### src/rtl/mips32_loader.sv
`default_nettype none
// ============================================================================
//  Module      : mips32_loader
//  Description : Boot-time program loader for the mips32 core. Frames a
//                big-endian byte stream (base, count, payload, checksum) into
//                32-bit words, writes them through a dedicated memory write
//                port and releases the core once the XOR checksum matches.
//                Re-arms for a new image when the core reports a halt.
//  Ports       : clk1        - system clock (posedge)
//                rst_n       - asynchronous active-low reset
//                in_valid    - input byte valid
//                in_data     - input byte
//                in_ready    - loader accepts a byte this cycle (registered)
//                mem_we      - one-cycle write strobe per word
//                mem_addr    - memory word address
//                mem_wdata   - memory write data
//                cpu_run     - core release; core holds pc while low
//                cpu_halted  - core halted flag
//                done        - image loaded and verified
//                err         - sticky error flag
//  Revision    : 1.0 - initial release
// ============================================================================
module mips32_loader #(
    parameter int ADDR_W = 10,
    parameter int CNT_W  = 16
) (
    input  logic              clk1,
    input  logic              rst_n,
    input  logic              in_valid,
    input  logic [7:0]        in_data,
    output logic              in_ready,
    output logic              mem_we,
    output logic [ADDR_W-1:0] mem_addr,
    output logic [31:0]       mem_wdata,
    output logic              cpu_run,
    input  logic              cpu_halted,
    output logic              done,
    output logic              err
);

    typedef enum logic [2:0] {
        S_HDR  = 3'd0,
        S_DATA = 3'd1,
        S_CHK  = 3'd2,
        S_RUN  = 3'd3,
        S_ERR  = 3'd4
    } state_t;

    // Number of addressable words; 17 bits so ADDR_W up to 16 still fits.
    localparam logic [16:0] MEM_WORDS = 17'd1 << ADDR_W;

    state_t              state_q,     state_d;
    logic [1:0]          byte_cnt_q,  byte_cnt_d;
    logic [23:0]         shift_q,     shift_d;
    logic [ADDR_W-1:0]   base_q,      base_d;
    logic [CNT_W-1:0]    cnt_q,       cnt_d;
    logic [CNT_W-1:0]    idx_q,       idx_d;
    logic [7:0]          xor_q,       xor_d;
    logic                run_arm_q,   run_arm_d;
    logic                in_ready_q,  in_ready_d;
    logic                mem_we_q,    mem_we_d;
    logic [ADDR_W-1:0]   mem_addr_q,  mem_addr_d;
    logic [31:0]         mem_wdata_q, mem_wdata_d;
    logic                cpu_run_q,   cpu_run_d;
    logic                done_q,      done_d;
    logic                err_q,       err_d;

    logic                w_xfer;
    logic [31:0]         w_word;
    logic [16:0]         w_end;
    logic                w_hdr_ok;

    assign w_xfer = in_valid && in_ready_q;
    // Current byte completes either the header (base,count) or a payload word.
    assign w_word = {shift_q, in_data};
    // base + N must not run past the top of memory; base itself must fit.
    assign w_end    = {1'b0, w_word[31:16]} + {1'b0, w_word[15:0]};
    assign w_hdr_ok = ({1'b0, w_word[31:16]} < MEM_WORDS) && (w_end <= MEM_WORDS);

    always_comb begin
        state_d     = state_q;
        byte_cnt_d  = byte_cnt_q;
        shift_d     = shift_q;
        base_d      = base_q;
        cnt_d       = cnt_q;
        idx_d       = idx_q;
        xor_d       = xor_q;
        run_arm_d   = run_arm_q;
        mem_we_d    = 1'b0;
        mem_addr_d  = mem_addr_q;
        mem_wdata_d = mem_wdata_q;

        case (state_q)
            S_HDR: begin
                if (w_xfer) begin
                    shift_d    = {shift_q[15:0], in_data};
                    byte_cnt_d = byte_cnt_q + 2'd1;
                    if (byte_cnt_q == 2'd3) begin
                        base_d = w_word[16 +: ADDR_W];
                        cnt_d  = CNT_W'(w_word[15:0]);
                        idx_d  = '0;
                        xor_d  = 8'h00;
                        if (!w_hdr_ok)
                            state_d = S_ERR;
                        else if (w_word[15:0] == 16'd0)
                            state_d = S_CHK;
                        else
                            state_d = S_DATA;
                    end
                end
            end

            S_DATA: begin
                if (w_xfer) begin
                    shift_d    = {shift_q[15:0], in_data};
                    byte_cnt_d = byte_cnt_q + 2'd1;
                    xor_d      = xor_q ^ in_data;
                    // Write is registered, so the strobe appears the cycle
                    // after the last byte while input keeps flowing.
                    if (byte_cnt_q == 2'd3) begin
                        mem_we_d    = 1'b1;
                        mem_addr_d  = base_q + idx_q[ADDR_W-1:0];
                        mem_wdata_d = w_word;
                        idx_d       = idx_q + CNT_W'(1);
                        if (idx_q == cnt_q - CNT_W'(1))
                            state_d = S_CHK;
                    end
                end
            end

            S_CHK: begin
                if (w_xfer) begin
                    run_arm_d = 1'b0;
                    state_d   = (in_data == xor_q) ? S_RUN : S_ERR;
                end
            end

            S_RUN: begin
                // First RUN cycle only arms the halt detect, so a stale
                // halted flag from the previous program is not taken.
                run_arm_d = 1'b1;
                if (run_arm_q && cpu_halted) begin
                    state_d    = S_HDR;
                    byte_cnt_d = 2'd0;
                end
            end

            S_ERR: begin
                state_d = S_ERR;
            end

            default: begin
                state_d = S_ERR;
            end
        endcase

        in_ready_d = (state_d == S_HDR) || (state_d == S_DATA) || (state_d == S_CHK);
        cpu_run_d  = (state_d == S_RUN);
        done_d     = (state_d == S_RUN);
        err_d      = err_q || (state_d == S_ERR);
    end

    always_ff @(posedge clk1 or negedge rst_n) begin
        if (!rst_n) begin
            state_q     <= S_HDR;
            byte_cnt_q  <= 2'd0;
            shift_q     <= 24'd0;
            base_q      <= '0;
            cnt_q       <= '0;
            idx_q       <= '0;
            xor_q       <= 8'h00;
            run_arm_q   <= 1'b0;
            in_ready_q  <= 1'b0;
            mem_we_q    <= 1'b0;
            mem_addr_q  <= '0;
            mem_wdata_q <= 32'd0;
            cpu_run_q   <= 1'b0;
            done_q      <= 1'b0;
            err_q       <= 1'b0;
        end else begin
            state_q     <= state_d;
            byte_cnt_q  <= byte_cnt_d;
            shift_q     <= shift_d;
            base_q      <= base_d;
            cnt_q       <= cnt_d;
            idx_q       <= idx_d;
            xor_q       <= xor_d;
            run_arm_q   <= run_arm_d;
            in_ready_q  <= in_ready_d;
            mem_we_q    <= mem_we_d;
            mem_addr_q  <= mem_addr_d;
            mem_wdata_q <= mem_wdata_d;
            cpu_run_q   <= cpu_run_d;
            done_q      <= done_d;
            err_q       <= err_d;
        end
    end

    assign in_ready  = in_ready_q;
    assign mem_we    = mem_we_q;
    assign mem_addr  = mem_addr_q;
    assign mem_wdata = mem_wdata_q;
    assign cpu_run   = cpu_run_q;
    assign done      = done_q;
    assign err       = err_q;

endmodule
`default_nettype wire

### config.mk
export PLATFORM = asap7
export DESIGN_NAME = mips32_loader
export DESIGN_NICKNAME = d
export VERILOG_FILES = /design/src/rtl/mips32_loader.sv
export SDC_FILE = /design/constraint.sdc
export NUM_CORES = 1
export LEC_CHECK = 0
export ABC_AREA = 1
export BUFFER_PORTS_ARGS = -buffer_cell BUFx2_ASAP7_75t_R
export CAP_MARGIN = 20
export CORE_ASPECT_RATIO = 1.75
export CORE_MARGIN = 1
export CORE_UTILIZATION = 60
export CORNER = BC
export DETAILED_ROUTE_END_ITERATION = 8
export GPL_TIMING_DRIVEN = 0
export PLACE_DENSITY = 0.81
export SYNTH_ARGS = -nofsm -noshare
export SYNTH_HDL_FRONTEND = slang
export SYNTH_SLANG_ARGS = --single-unit
### constraint.sdc
# times in ps, capacitances in fF
create_clock -name clk1 -period 370 [get_ports clk1]
set_input_delay 37 -clock clk1 [delete_from_list [all_inputs] [get_ports clk1]]
set_output_delay 37 -clock clk1 [all_outputs]
set_load 1 [all_outputs]
# Word level (Yosys, flattened, before mapping)
# Cells that the tools add are included.
# totals
word_cells	87
regBits	126
out_inout_bits	47
# classes
muxes	28
order_cmp	2
bitwise_logic	1
eq_ne	17
add_sub_neg	5
n_reduce_logical	20
# ops
operator	count
16-bit two-way mux	4
16-bit case mux with 2 select lines	1
3-bit two-way mux	9
8-bit two-way mux	3
16-bit by 16-bit adder with 17-bit output	1
17-bit by 11-bit <= comparator with 1-bit output (second input constant)	1
16-bit by 1-bit adder with 16-bit output (second input constant)	1
16-bit equality test	1
16-bit logical NOT	1
16-bit by 11-bit less-than comparator with 1-bit output (second input constant)	1
8-bit case mux with 2 select lines	1
16-bit by 1-bit subtractor with 16-bit output (second input constant)	1
3-bit by 2-bit equality test with 1-bit output (second input constant)	4
2-bit != test (second input constant)	6
3-bit case mux with 4 select lines	1
10-bit adder	1
3-bit AND reduction	3
8-bit equality test	1
8-bit bitwise XOR	1
3-bit by 1-bit equality test with 1-bit output (second input constant)	2
3-bit logical NOT	2
2-bit two-way mux	3
2-bit nonzero test	3
5-bit AND reduction	1
other kinds (12)	20

# Logic depth before layout (Yosys ltp)
# Gate-level depths: netlist of run 1.
# logic_depth
depth_word	10
depth_mapped	16

# Worst setup path after synthesis of run 1
# OpenSTA, ideal clock, no wires.
# synth_path
kind	register -> register
startpoint	register idx_q[1]
endpoint	register mem_addr_q[9] (netlist: mem_addr[9])
n_path_buf	0
stages_incl_launch_ff	16
period_less_slack_ps	301.3
path_slack_ps	68.7
arrival_ps	286.0
cell_sequence	DFFASRHQNx1 INVx1 FAx1 INVx1 FAx1 INVx1 FAx1 INVx1 FAx1 OA21x2 OA21x2 NOR2x1 AO221x1 OA21x2 XOR2x2 OAI21x1
# synth_via
elab_chain_cells	1
# synth_lines
element	line_no	text
start: declaration	57	logic [CNT_W-1:0] idx_q, idx_d;
start signal: assignment	186	idx_q <= idx_d;
10-bit adder	122	mem_addr_d = base_q + idx_q[ADDR_W-1:0];
end signal: assignment	191	mem_addr_q <= mem_addr_d;
end: declaration	62	logic [ADDR_W-1:0] mem_addr_q, mem_addr_d;
# No other way between the ends.
# A chain may end at the register's enable or synchronous reset.

# Worst setup path after layout of run 1
# Same ends and word-level chain as after synthesis.

==> results of run 1 <==
[state kept, by name, summed over array words and instances, names as in the netlist]
name / cells
err: 1
base_q: 10
mem_addr: 10
idx_q: 16
xor_q: 8
done: 1
state_q: 3
mem_wdata: 32
run_arm_q: 1
in_ready: 1
cnt_q: 16
mem_we: 1
shift_q: 24
byte_cnt_q: 2
[timing repair]
action / CTS / global route
endpoints found under the hold margin: 57 / 0
setup buffers: 0 / 0
hold buffers: 11 / 0
[power groups by stage]
stage	Clock (W)	Sequential, W	Combinational (W)
floorplan	0	0.000775	0.00123
CTS	0.000561	0.000795	0.00138
finish	0.000559	0.000797	0.00138
global placement	0	0.000804	0.00136
global route	0.000578	0.000807	0.00143
detailed placement	0	0.000803	0.00137
[cells by family after synthesis]
group / synth area share (%)
AO/OA/AOI/OAI: 18.30
XOR/XNOR: 8.786
adder cells (fa/ha/maj): 0.9443
buffers and inverters: 8.582
flip-flops: 39.16
other: 0.03586
AND/OR/NAND/NOR: 24.19
[synthesized netlist by cell type, drive strengths merged]
| cell | n |
|---|---|
| AND2 | 14 |
| AND3 | 85 |
| AND4 | 6 |
| AO21 | 114 |
| AO22 | 1 |
| AO221 | 1 |
| AO32 | 3 |
| AOI21 | 40 |
| AOI211 | 1 |
| AOI22 | 1 |
| AOI221 | 1 |
| BUF | 43 |
| DFFASRHQN | 126 |
| FA | 5 |
| INV | 148 |
| MAJ | 1 |
| NAND2 | 75 |
| NAND3 | 12 |
| NOR2 | 104 |
| NOR3 | 7 |
| OA21 | 12 |
| OA211 | 2 |
| OAI21 | 41 |
| OAI22 | 2 |
| OR2 | 1 |
| OR3 | 1 |
| OR4 | 1 |
| OR5 | 1 |
| TIEHI | 1 |
| XNOR2 | 21 |
| XOR2 | 45 |
[area by class of cell]
cell class / count / area (um^2)
tap: 138 / 4.024
sequential: 126 / 47.76
buffer: 43 / 3.878
timing repair buffer: 64 / 5.176
clock buffer: 19 / 3.776
inverter: 148 / 6.590
multi-input combinational: 598 / 63.70
fill: 1085 / 58.10
tie: 126 / 5.511
clock inverter: 13 / 1.677
[layer usage]
layer  part of all wire, %  vias up  global-route usage [%]
M7                       0        -                       0
M6                       0        0                       0
M5                     4.5        0                   4.526
M4                     8.0       86                   2.218
M3                      60      507                   29.93
M2                      28     4708                   22.36
M1                       -     3190                       -
[tightest hold or removal path: cells and delay by family]
kind                   cells  cell delay (ps)
AO/OA/AOI/OAI              2               28
buffers and inverters      1               11
[per-stage QoR]
step | worst slack, ps | total power (W) | instances | hold slack, ps | cell area, um^2
final | 45.13 | 0.002733 | 1275 | 3.183 | 142.1
after global routing | 33.23 | 0.002816 | 1275 | 0.6105 | 142.1
after CTS | 40.58 | 0.002734 | 1275 | 0.7696 | 142.1
after detailed placement | 48.57 | 0.002172 | 1232 | 39.70 | 135.8
after global placement | 49.97 | 0.002159 | 1230 | 39.67 | 135.2
after floorplan | 68.72 | 0.002008 | 1041 | 20.10 | 127.4
[worst max path at each step]
stage,endpoint,slack (ps),depth (start not counted)
detailed placement,mem_addr[9],49,15
global route,mem_addr[9],33,15
finish,mem_addr[9],45,15
floorplan,mem_addr[9],69,15
global placement,mem_addr[9],50,15
CTS,mem_addr[9],41,15
==> metrics.txt, run 1 <==
Final Skew 4.085 ps; Static Leak 76.72 nW; Clock power frac 20.4%; critical path class reg -> reg; Seq pwr share 29.1%; Initial Util 60.93%; CTS clk-pin slew, worst paths 12 ps; reg2reg start idx_q[1]; vias per inst 6.660; min-delay src cpu_halted; most common cell after layout, fill and taps aside INVx1; combinational share of power 50.4%; Synth Instances 916; Post-Syn Area per Cell 0.1332 um^2; quantity of I/O buffers inserted on ports 51; 1st-pass router iterations 4; DP HPWL 2.070 mm; clock sink count 126; die extent in x 12.78 um; Worst Setup Start Kind flip-flop; cts bufs inserted 17; Distinct cells, synth 43; CTS tree done; Slew @ Worst Pin 84.62 ps; GRT overflow 0; Peak VDD IR 10.53 mV; Reg2Reg Setup Slack 45 ps; Tmin final 324.9 ps; total number of vias 8,491; first-pass GRT wire length 4.078 mm; worst hold path class in -> reg; WP data required 418 ps; R2R cell count 15; CP cell instances INVx1 > FAx1 > INVx1 > FAx1 > INVx1 > FAx1 > INVx1 > FAx1 > OA21x2 > OA21x2 > NOR2x1 > AO221x1 > OA21x2 > XOR2x2 > OAI21x1; Final setup viols 0; switching power 0.001196 W; area growth from synthesis to layout 16.50%; CTS root buffer BUFx4; sum of buffers and inverters on the critical path 4; # H-tree levels 4; crit path DAT 372 ps; reg2reg end mem_addr[9]; clk buf depth 2; Cell Pwr Density 19,240 nW/um^2; drt first-iter violations 147; FMAX 3.078 GHz; post-route ant nets 0; most frequent cells in the layout INVx1, DFFASRHQNx1, TIEHIx1; drt total wl 2.613 mm; cts repair resizes 0; Synth top area share 39.16%; critical-path maximum fanout 5; Synth area leader DFFASRHQNx1; Antenna Diode Count 0; crit-path max cell delay 57 ps; Pint 0.001537 W; post-synthesis sequential area ratio 39.16%; synth top area cells DFFASRHQNx1, AO21x1, NOR2x1, AND3x1, XOR2x2; Top Ports 59; M3 wire length 1.556 mm; final hold violation count 0; crit end category flip-flop; worst skew pair latency 63 ps; RD Place Congestion 0.5619; FP Rows 69; number of global-route vias before repair 8,117; Sw Ratio 43.76%; M4 WL post-DR 208 um; Final Max Slew Viols 0; # Max-Cap Violations 0; Total Routing Usage GR 12.30%; post-layout util 70.98%; critical-path cell with the highest stage delay DFFASRHQNx1; Yosys Warn Count 1; Hold Crit Endpoint byte_cnt_q[1]; hold depth 3; cell area after synthesis 122.0 um^2; #FFs+latches synth 126; Slew headroom 73.56%; status completed; M2 WL 731 um; CORE AREA 200.2 um^2; largest net degree at the start of global routing 62; NumNets Final 1,141; Vert. Die Dim 20.86 um; Crit path max-delay family compound AO/OA/AOI/OAI gates; die area 266.6 um^2; RSZ-0062 raised after global routing false; drt wl/cell 2.049 um; share of cells above drive strength 1 21.81%; drt drc 0; part of the cycle the worst path needs 87.80%; setup_tns 0 ps; Setup crit start idx_q[1]
Power figures use the tool's default switching activity.
==> run 2: changes to the inputs <==
- ABC_AREA: 1 -> default
- BUFFER_PORTS_ARGS: -buffer_cell BUFx2_ASAP7_75t_R -> default
- DONT_BUFFER_PORTS: default -> 1
- PLACE_DENSITY: 0.81 -> 0.78
==> run 2 against run 1 <==
The run now ends with max-slew violations unresolved. Sequential power shrank 56%. Count of clock-buffer cells in the layout grew 6. Via count shrank 4.7%. Core utilization shrank 1.6 points. Sequential share of layout area grew 3.1 points. Worst setup slack lost 23 ps. Clock skew grew 0.13 ps. Sequential cell count is the same. Final cell count shrank 12%. Critical path type unchanged. Largest cell class unchanged.
==> metrics.txt, run 2 <==
# H-tree levels 4 (unchanged); WP data required 426 ps (+9 ps); # Max-Cap Violations 0 (unchanged); Synth top area share 41.76% (+2.6 points); Post-Syn Area per Cell 0.1409 um^2 (+5.8%); die extent in x 12.44 um (-2.7%); Yosys Warn Count 1 (unchanged); cts bufs inserted 17 (unchanged); CTS tree done; Top Ports 59 (unchanged); post-synthesis sequential area ratio 41.76% (+2.6 points); simple-gate share of the synthesized area 20.56% (-3.6 points); critical-path maximum fanout 7 (+2); Cell Pwr Density 7601 nW/um^2 (-60%); Final Skew 4.210 ps (+0.1252 ps); adder-cell share of the synthesized area 2.613% (+1.7 points); Final setup viols 0 (unchanged); Final Max Slew Viols 49 (+49); cell area after synthesis 114.4 um^2 (-6.2%); FMAX 2.874 GHz (-6.6%); Pint 0.0007343 W (-52%); status finished, violations left; setup_tns 0 ps (unchanged); Tmin final 348.0 ps (+23.08 ps); Distinct cells, synth 45 (+4.7%); Clock power frac 60.1% (+40 points); Static Leak 79.78 nW (+4.0%); fill cell count 1,032 (-4.9%); clk buf depth 2 (unchanged); CORE AREA 187.6 um^2 (-6.3%); Slew headroom -4.257% (-78 points); 1st-pass router iterations 4 (unchanged); worst hold path class in -> reg; failing checks max-slew violations; most frequent cells in the layout DFFASRHQNx1, TIEHIx1, INVx1; CTS root buffer BUFx4; CTS clk-pin slew, worst paths 12 ps (about the same); worst setup margin 22.04 ps (-23.08 ps); first-pass GRT wire length 3.890 mm (-4.6%); Total Routing Usage GR 12.56% (+0.26 points); final hold violation count 0 (unchanged); part of the cycle the worst path needs 94.04% (+6.2 points); Initial Util 60.98% (about the same); vias per inst 7.251 (+8.9%); clock sink count 126 (unchanged); crit end category flip-flop; crit path DAT 404 ps (+32 ps); post-route ant nets 0 (unchanged); largest net degree at the start of global routing 127 (+100%); drt wl/cell 2.280 um (+11%); max reg flops 32 (unchanged); drt total wl 2.545 mm (-2.6%); quantity of I/O buffers inserted on ports 0 (-100%); RD Place Congestion 0.5608 (-0.20%); Seq pwr share 35.1% (+6.0 points); share of cells above drive strength 1 31.77% (+10 points); #FFs+latches synth 126 (unchanged); Post-CTS Setup Bufs 0 (unchanged); area growth from synthesis to layout 13.84%; Synth area leader DFFASRHQNx1; post-synthesis compound-gate area fraction 19.63% (+1.3 points); drt first-iter violations 206 (+40%); RSZ-0062 raised after global routing false; cell with the most instances after synthesis DFFASRHQNx1; Place WS 28.49 ps (-20.08 ps); post-synthesis xor/xnor area fraction 7.470% (-1.3 points); DP HPWL 1.839 mm (-11%); NumNets Final 986 (-14%); number of global-route vias before repair 7,429 (-8.5%); die area 252.0 um^2 (-5.5%); largest family of logic cells by synthesized area simple AND/OR/NAND/NOR gates; Synth Instances 812 (-11%); total number of vias 8,092 (-4.7%); Slew @ Worst Pin 333.6 ps (+249.0 ps); critical path class reg -> reg; FP Rows 67 (-2.9%); Vert. Die Dim 20.27 um (-2.9%); worst skew pair latency 64 ps (about the same); drt drc 0 (unchanged); Synth top cells by count DFFASRHQNx1, INVx1, OA21x2, NAND2x1, AO21x1; ys flop type DFFASRHQNx1; hold_buf cts 9 (-2); synth top area cells DFFASRHQNx1, OA21x2, NAND2x1, XNOR2x2, AO21x1; Antenna Diode Count 0 (unchanged); post-synthesis async set-or-reset flop share 100.0% (unchanged); GRT overflow 0 (unchanged); Worst Setup Start Kind flip-flop; combinational share of power 4.8% (-46 points); Peak VDD IR 5.990 mV (-43%); Sw Ratio 25.81% (-18 points); switching power 0.0002554 W (-79%)
[run 2: cell count changes after synthesis, sizes merged, moves of 18 or more]
| cell | before | now |
|---|---|---|
| AND3 | 85 | 38 |
| NOR2 | 104 | 22 |
| INV | 148 | 96 |
| AOI21 | 40 | 15 |
| AO21 | 114 | 49 |
| OR3 | 1 | 36 |
| OAI21 | 41 | 23 |
| OR2 | 1 | 20 |
| OA21 | 12 | 80 |
| XOR2 | 45 | 22 |
[run 2: per-layer routing]
metal / wire (um) / vias to the layer above / global-route usage (%) / part of all wire, %
M7: 0 / - / 0 / 0
M6: 0 / 0 / 0 / 0
M5: 77 / 0 / 3.031 / 3.0
M4: 197 / 84 / 2.518 / 7.7
M3: 1487 / 455 / 29.78 / 58
M2: 783 / 4660 / 24.93 / 31
M1: - / 2893 / - / -
[run 2: power groups by stage]
stage | combinational [W] | clock (W) | sequential [W]
floorplan | 0.0000301 | 0 | 0.000354
global placement | 0.0000328 | 0 | 0.000354
detailed placement | 0.0000330 | 0 | 0.000354
CTS | 0.0000457 | 0.000594 | 0.000347
global route | 0.0000500 | 0.000611 | 0.000347
finish | 0.0000475 | 0.000595 | 0.000348
[run 2: kinds of logic (layout without fill, tap and decap cells)]
family,count (synthesis),in the layout
AND/OR/NAND/NOR,253,253
flip-flops,126,126
AO/OA/AOI/OAI,204,204
adder cells (fa/ha/maj),20,20
other,1,126
XOR/XNOR,53,53
buffers and inverters,155,200
[run 2: critical path: stages, from the launching register on]
cell and delay (ps):
DFFASRHQNx1 59, INVx1 24, FAx1 24, INVx1 13, FAx1 17, INVx1 12, FAx1 17, INVx1 12
FAx1 24, INVx1 14, FAx1 27, MAJx2 23, MAJx2 17, XNOR2x2 24, OR3x1 20, OA21x2 13
[run 2: cell type report]
cell class,count,area [um^2],area share [%]
plain buffers,59,4.841,3.717
clock buffers,25,4.855,3.729
clock inverters,7,0.5540,0.4255
inverters,96,4.228,3.247
multi-input cells,530,57.50,44.16
flip-flops and latches,126,47.76,36.68
well taps,134,3.907,3.001
tie cells,126,5.511,4.232
repair buffers,13,1.050,0.8062
[run 2: path summary, 6_finish.rpt]
kind / startpoint / slack (ps) / end / cells past startpoint
max in group asynchronous: rst_n / 247 / idx_q[14] / 4
setup / recovery: idx_q[1] / 22 / mem_addr[8] / 15
hold reg to reg: cnt_q[15] / 42 / cnt_q[15] / 1
hold / removal: in_data[4] / 4 / cnt_q[4] / 2
setup reg to reg: idx_q[1] / 22 / mem_addr[8] / 15
min in group asynchronous: rst_n / 11 / shift_q[19] / 4
[run 2: per-stage QoR]
| step | instance area, um^2 | hold slack (ps) | total power [W] | cells | util (%) |
|---|---|---|---|---|---|
| after global routing | 130.2 | 1.023 | 0.001008 | 1116 | 69.43 |
| after global placement | 123.8 | 26.57 | 0.0003871 | 1071 | 65.98 |
| after detailed placement | 123.8 | 24.43 | 0.0003873 | 1071 | 65.98 |
| final | 130.2 | 4.241 | 0.0009898 | 1116 | 69.43 |
| after floorplan | 119.8 | 20.10 | 0.0003845 | 937 | - |
| after CTS | 129.9 | 0.2378 | 0.0009864 | 1112 | 69.27 |
==> run 3: changes to the inputs <==
- CTS_BUF_LIST: default -> BUFx4_ASAP7_75t_R
==> run 3 against run 2 <==
The run now ends clean. Non-clock buffer count decreased by 7. Maximum frequency rose by 0.74%. Cell area shrank 2.2%. Clock power decreased by 43%. Critical path depth unchanged. Register-to-register slack better by 3 ps. Clock skew shrank 0.20 ps. Wire length is 1.6% lower. First-iteration DRC count rose by 14%. Sequential share of layout area rose by 0.81 points. Critical path type unchanged. Largest cell class unchanged. Largest power group is now registers.
==> metrics.txt, run 3 (synthesis gave the netlist of run 2 again) <==
R2R cell count 15 (unchanged); crit-path max cell delay 60 ps (+2 ps); M4 WL post-DR 186 um (-5.6%); reg2reg end mem_addr[8]; FP Rows 67 (unchanged); share of cells above drive strength 1 31.28% (-0.49 points); CTS root buffer BUFx4; number of global-route vias before repair 7,332 (-1.3%); status completed; 1st-pass router iterations 4 (unchanged); # H-tree levels 4 (unchanged); largest net degree at the start of global routing 127 (unchanged); Final Skew 4.009 ps (-0.2013 ps); drt wl/cell 2.259 um (-0.95%); CTS clk-pin slew, worst paths 19 ps (+6 ps); worst hold path class in -> reg; Hold Crit Endpoint cnt_q[2]; hold_buf cts 3 (-6); min-delay src in_data[2]; max reg flops 32 (unchanged); crit path DAT 396 ps (-8 ps); critical path class reg -> reg; crit end category flip-flop; CP cell instances INVx1 > FAx1 > INVx1 > FAx1 > INVx1 > FAx1 > INVx1 > FAx1 > INVx1 > FAx1 > MAJx2 > MAJx2 > XNOR2x2 > OR3x1 > OA21x2; drt drc 0 (unchanged); Cell Pwr Density 5715 nW/um^2 (-25%); clock sink count 126 (unchanged); CORE AREA 187.6 um^2 (unchanged); cts bufs inserted 17 (unchanged); WP data required 420 ps (-6 ps); Worst Setup Start Kind flip-flop; part of the cycle the worst path needs 93.35% (-0.69 points); Reg2Reg Setup Slack 25 ps (+3 ps); die extent in x 12.44 um (unchanged); area growth from synthesis to layout 11.37%; post-route ant nets 0 (unchanged); total number of vias 8,064 (-0.35%); critical-path maximum fanout 7 (unchanged); hold depth 2 (unchanged); die area 252.0 um^2 (unchanged); Final Max Slew Viols 0 (-100%); RD Place Congestion 0.5608 (unchanged); M2 WL 779 um (-0.51%); RSZ-0062 raised after global routing false; Peak VDD IR 3.288 mV (-45%); # Max-Cap Violations 0 (unchanged); Vert. Die Dim 20.27 um (unchanged); Top Layer Used M5; critical-path cell with the highest stage delay DFFASRHQNx1; drt total wl 2.505 mm (-1.6%); Post-CTS Setup Bufs 0 (unchanged); Tmin final 345.4 ps (-2.566 ps); worst skew pair latency 56 ps (-7 ps); vias per inst 7.271 (+0.28%); Slew headroom 49.45% (+54 points); Final setup viols 0 (unchanged); Initial Util 60.98% (unchanged); DP HPWL 1.839 mm (unchanged); design area 127.4 um^2 (-2.2%); most frequent cells in the layout DFFASRHQNx1, TIEHIx1, INVx1; Static Leak 76.81 nW (-3.7%); GRT overflow 0 (unchanged); clk buf depth 2 (unchanged); setup_tns 0 ps (unchanged); CTS tree done; Total Routing Usage GR 12.40% (-0.15 points); FMAX 2.895 GHz (+0.74%); reg2reg start idx_q[1]; Placed Area 123.8 um^2 (unchanged); NumNets Final 979 (-0.71%); quantity of I/O buffers inserted on ports 0 (unchanged); first-pass GRT wire length 3.844 mm (-1.2%); drt first-iter violations 235 (+14%); Top Ports 59 (unchanged); Slew @ Worst Pin 161.8 ps (-171.9 ps); final hold violation count 0 (unchanged); Antenna Diode Count 0 (unchanged); M3 wire length 1.458 mm (-2.0%)
[run 3: changes by cell type in the layout (fill, tap and decap cells not counted), moves of 5 or more]
cell    previous run  this run
BUFx2             56        46
BUFx10            16         0
INVx2              2         8
BUFx4              1        19
BUFx12             5         0
[run 3: area by class of cell]
type                    count  area (um^2)
inverters                  96        4.228
plain buffers              59        4.841
well taps                 134        3.907
clock buffers              19        1.939
clock inverters            13       0.9040
flip-flops and latches    126        47.76
repair buffers              6       0.7873
multi-input cells         530        57.50
fillers                  1072        60.17
tie cells                 126        5.511
[run 3: how the worst max path moves through the flow]
stage | startpoint | to
final | idx_q[1] | mem_addr[8]
after CTS | idx_q[1] | mem_addr[8]
after floorplan | idx_q[0] | mem_addr[8]
after global placement | idx_q[1] | mem_addr[8]
after detailed placement | idx_q[1] | mem_addr[8]
after global routing | idx_q[1] | mem_addr[8]
[run 3: worst max-delay path: cells and delay by family, from the launching register on]
kind	cells	cell delay, ps
xor+xnor	1	24
flops	1	60
fa+ha+maj	7	147
buf+inv	5	75
compound gates	1	13
simple gates	1	20
[run 3: power breakdown]
part | leakage [nW] | internal [W] | switching (W) | total [W]
combinational | 60.6 | 0.0000120 | 0.0000348 | 0.0000469
sequential | 14.2 | 0.000344 | 0 | 0.000344
clock | 2.03 | 0.000137 | 0.000200 | 0.000337
total | 76.8 | 0.000493 | 0.000235 | 0.000728
[run 3: stage by stage]
stage               utilization [%]  std cells  setup slack, ps  hold slack [ps]  power [W]
CTS                           67.67       1106            23.68           0.3331  0.0007255
global placement              65.98       1071            32.47            26.57  0.0003871
global route                  67.92       1109            11.26           0.9441  0.0007441
finish                        67.92       1109            24.61            4.921  0.0007281
floorplan                         -        937            49.28            20.10  0.0003845
detailed placement            65.98       1071            28.49            24.43  0.0003873
[run 3: metal layers]
metal  vias up  GRT usage (%)
M1        2880              -
M7           -              0
M6           0              0
M2        4629          24.54
M3         465          29.37
M4          90          2.389
M5           0          3.255
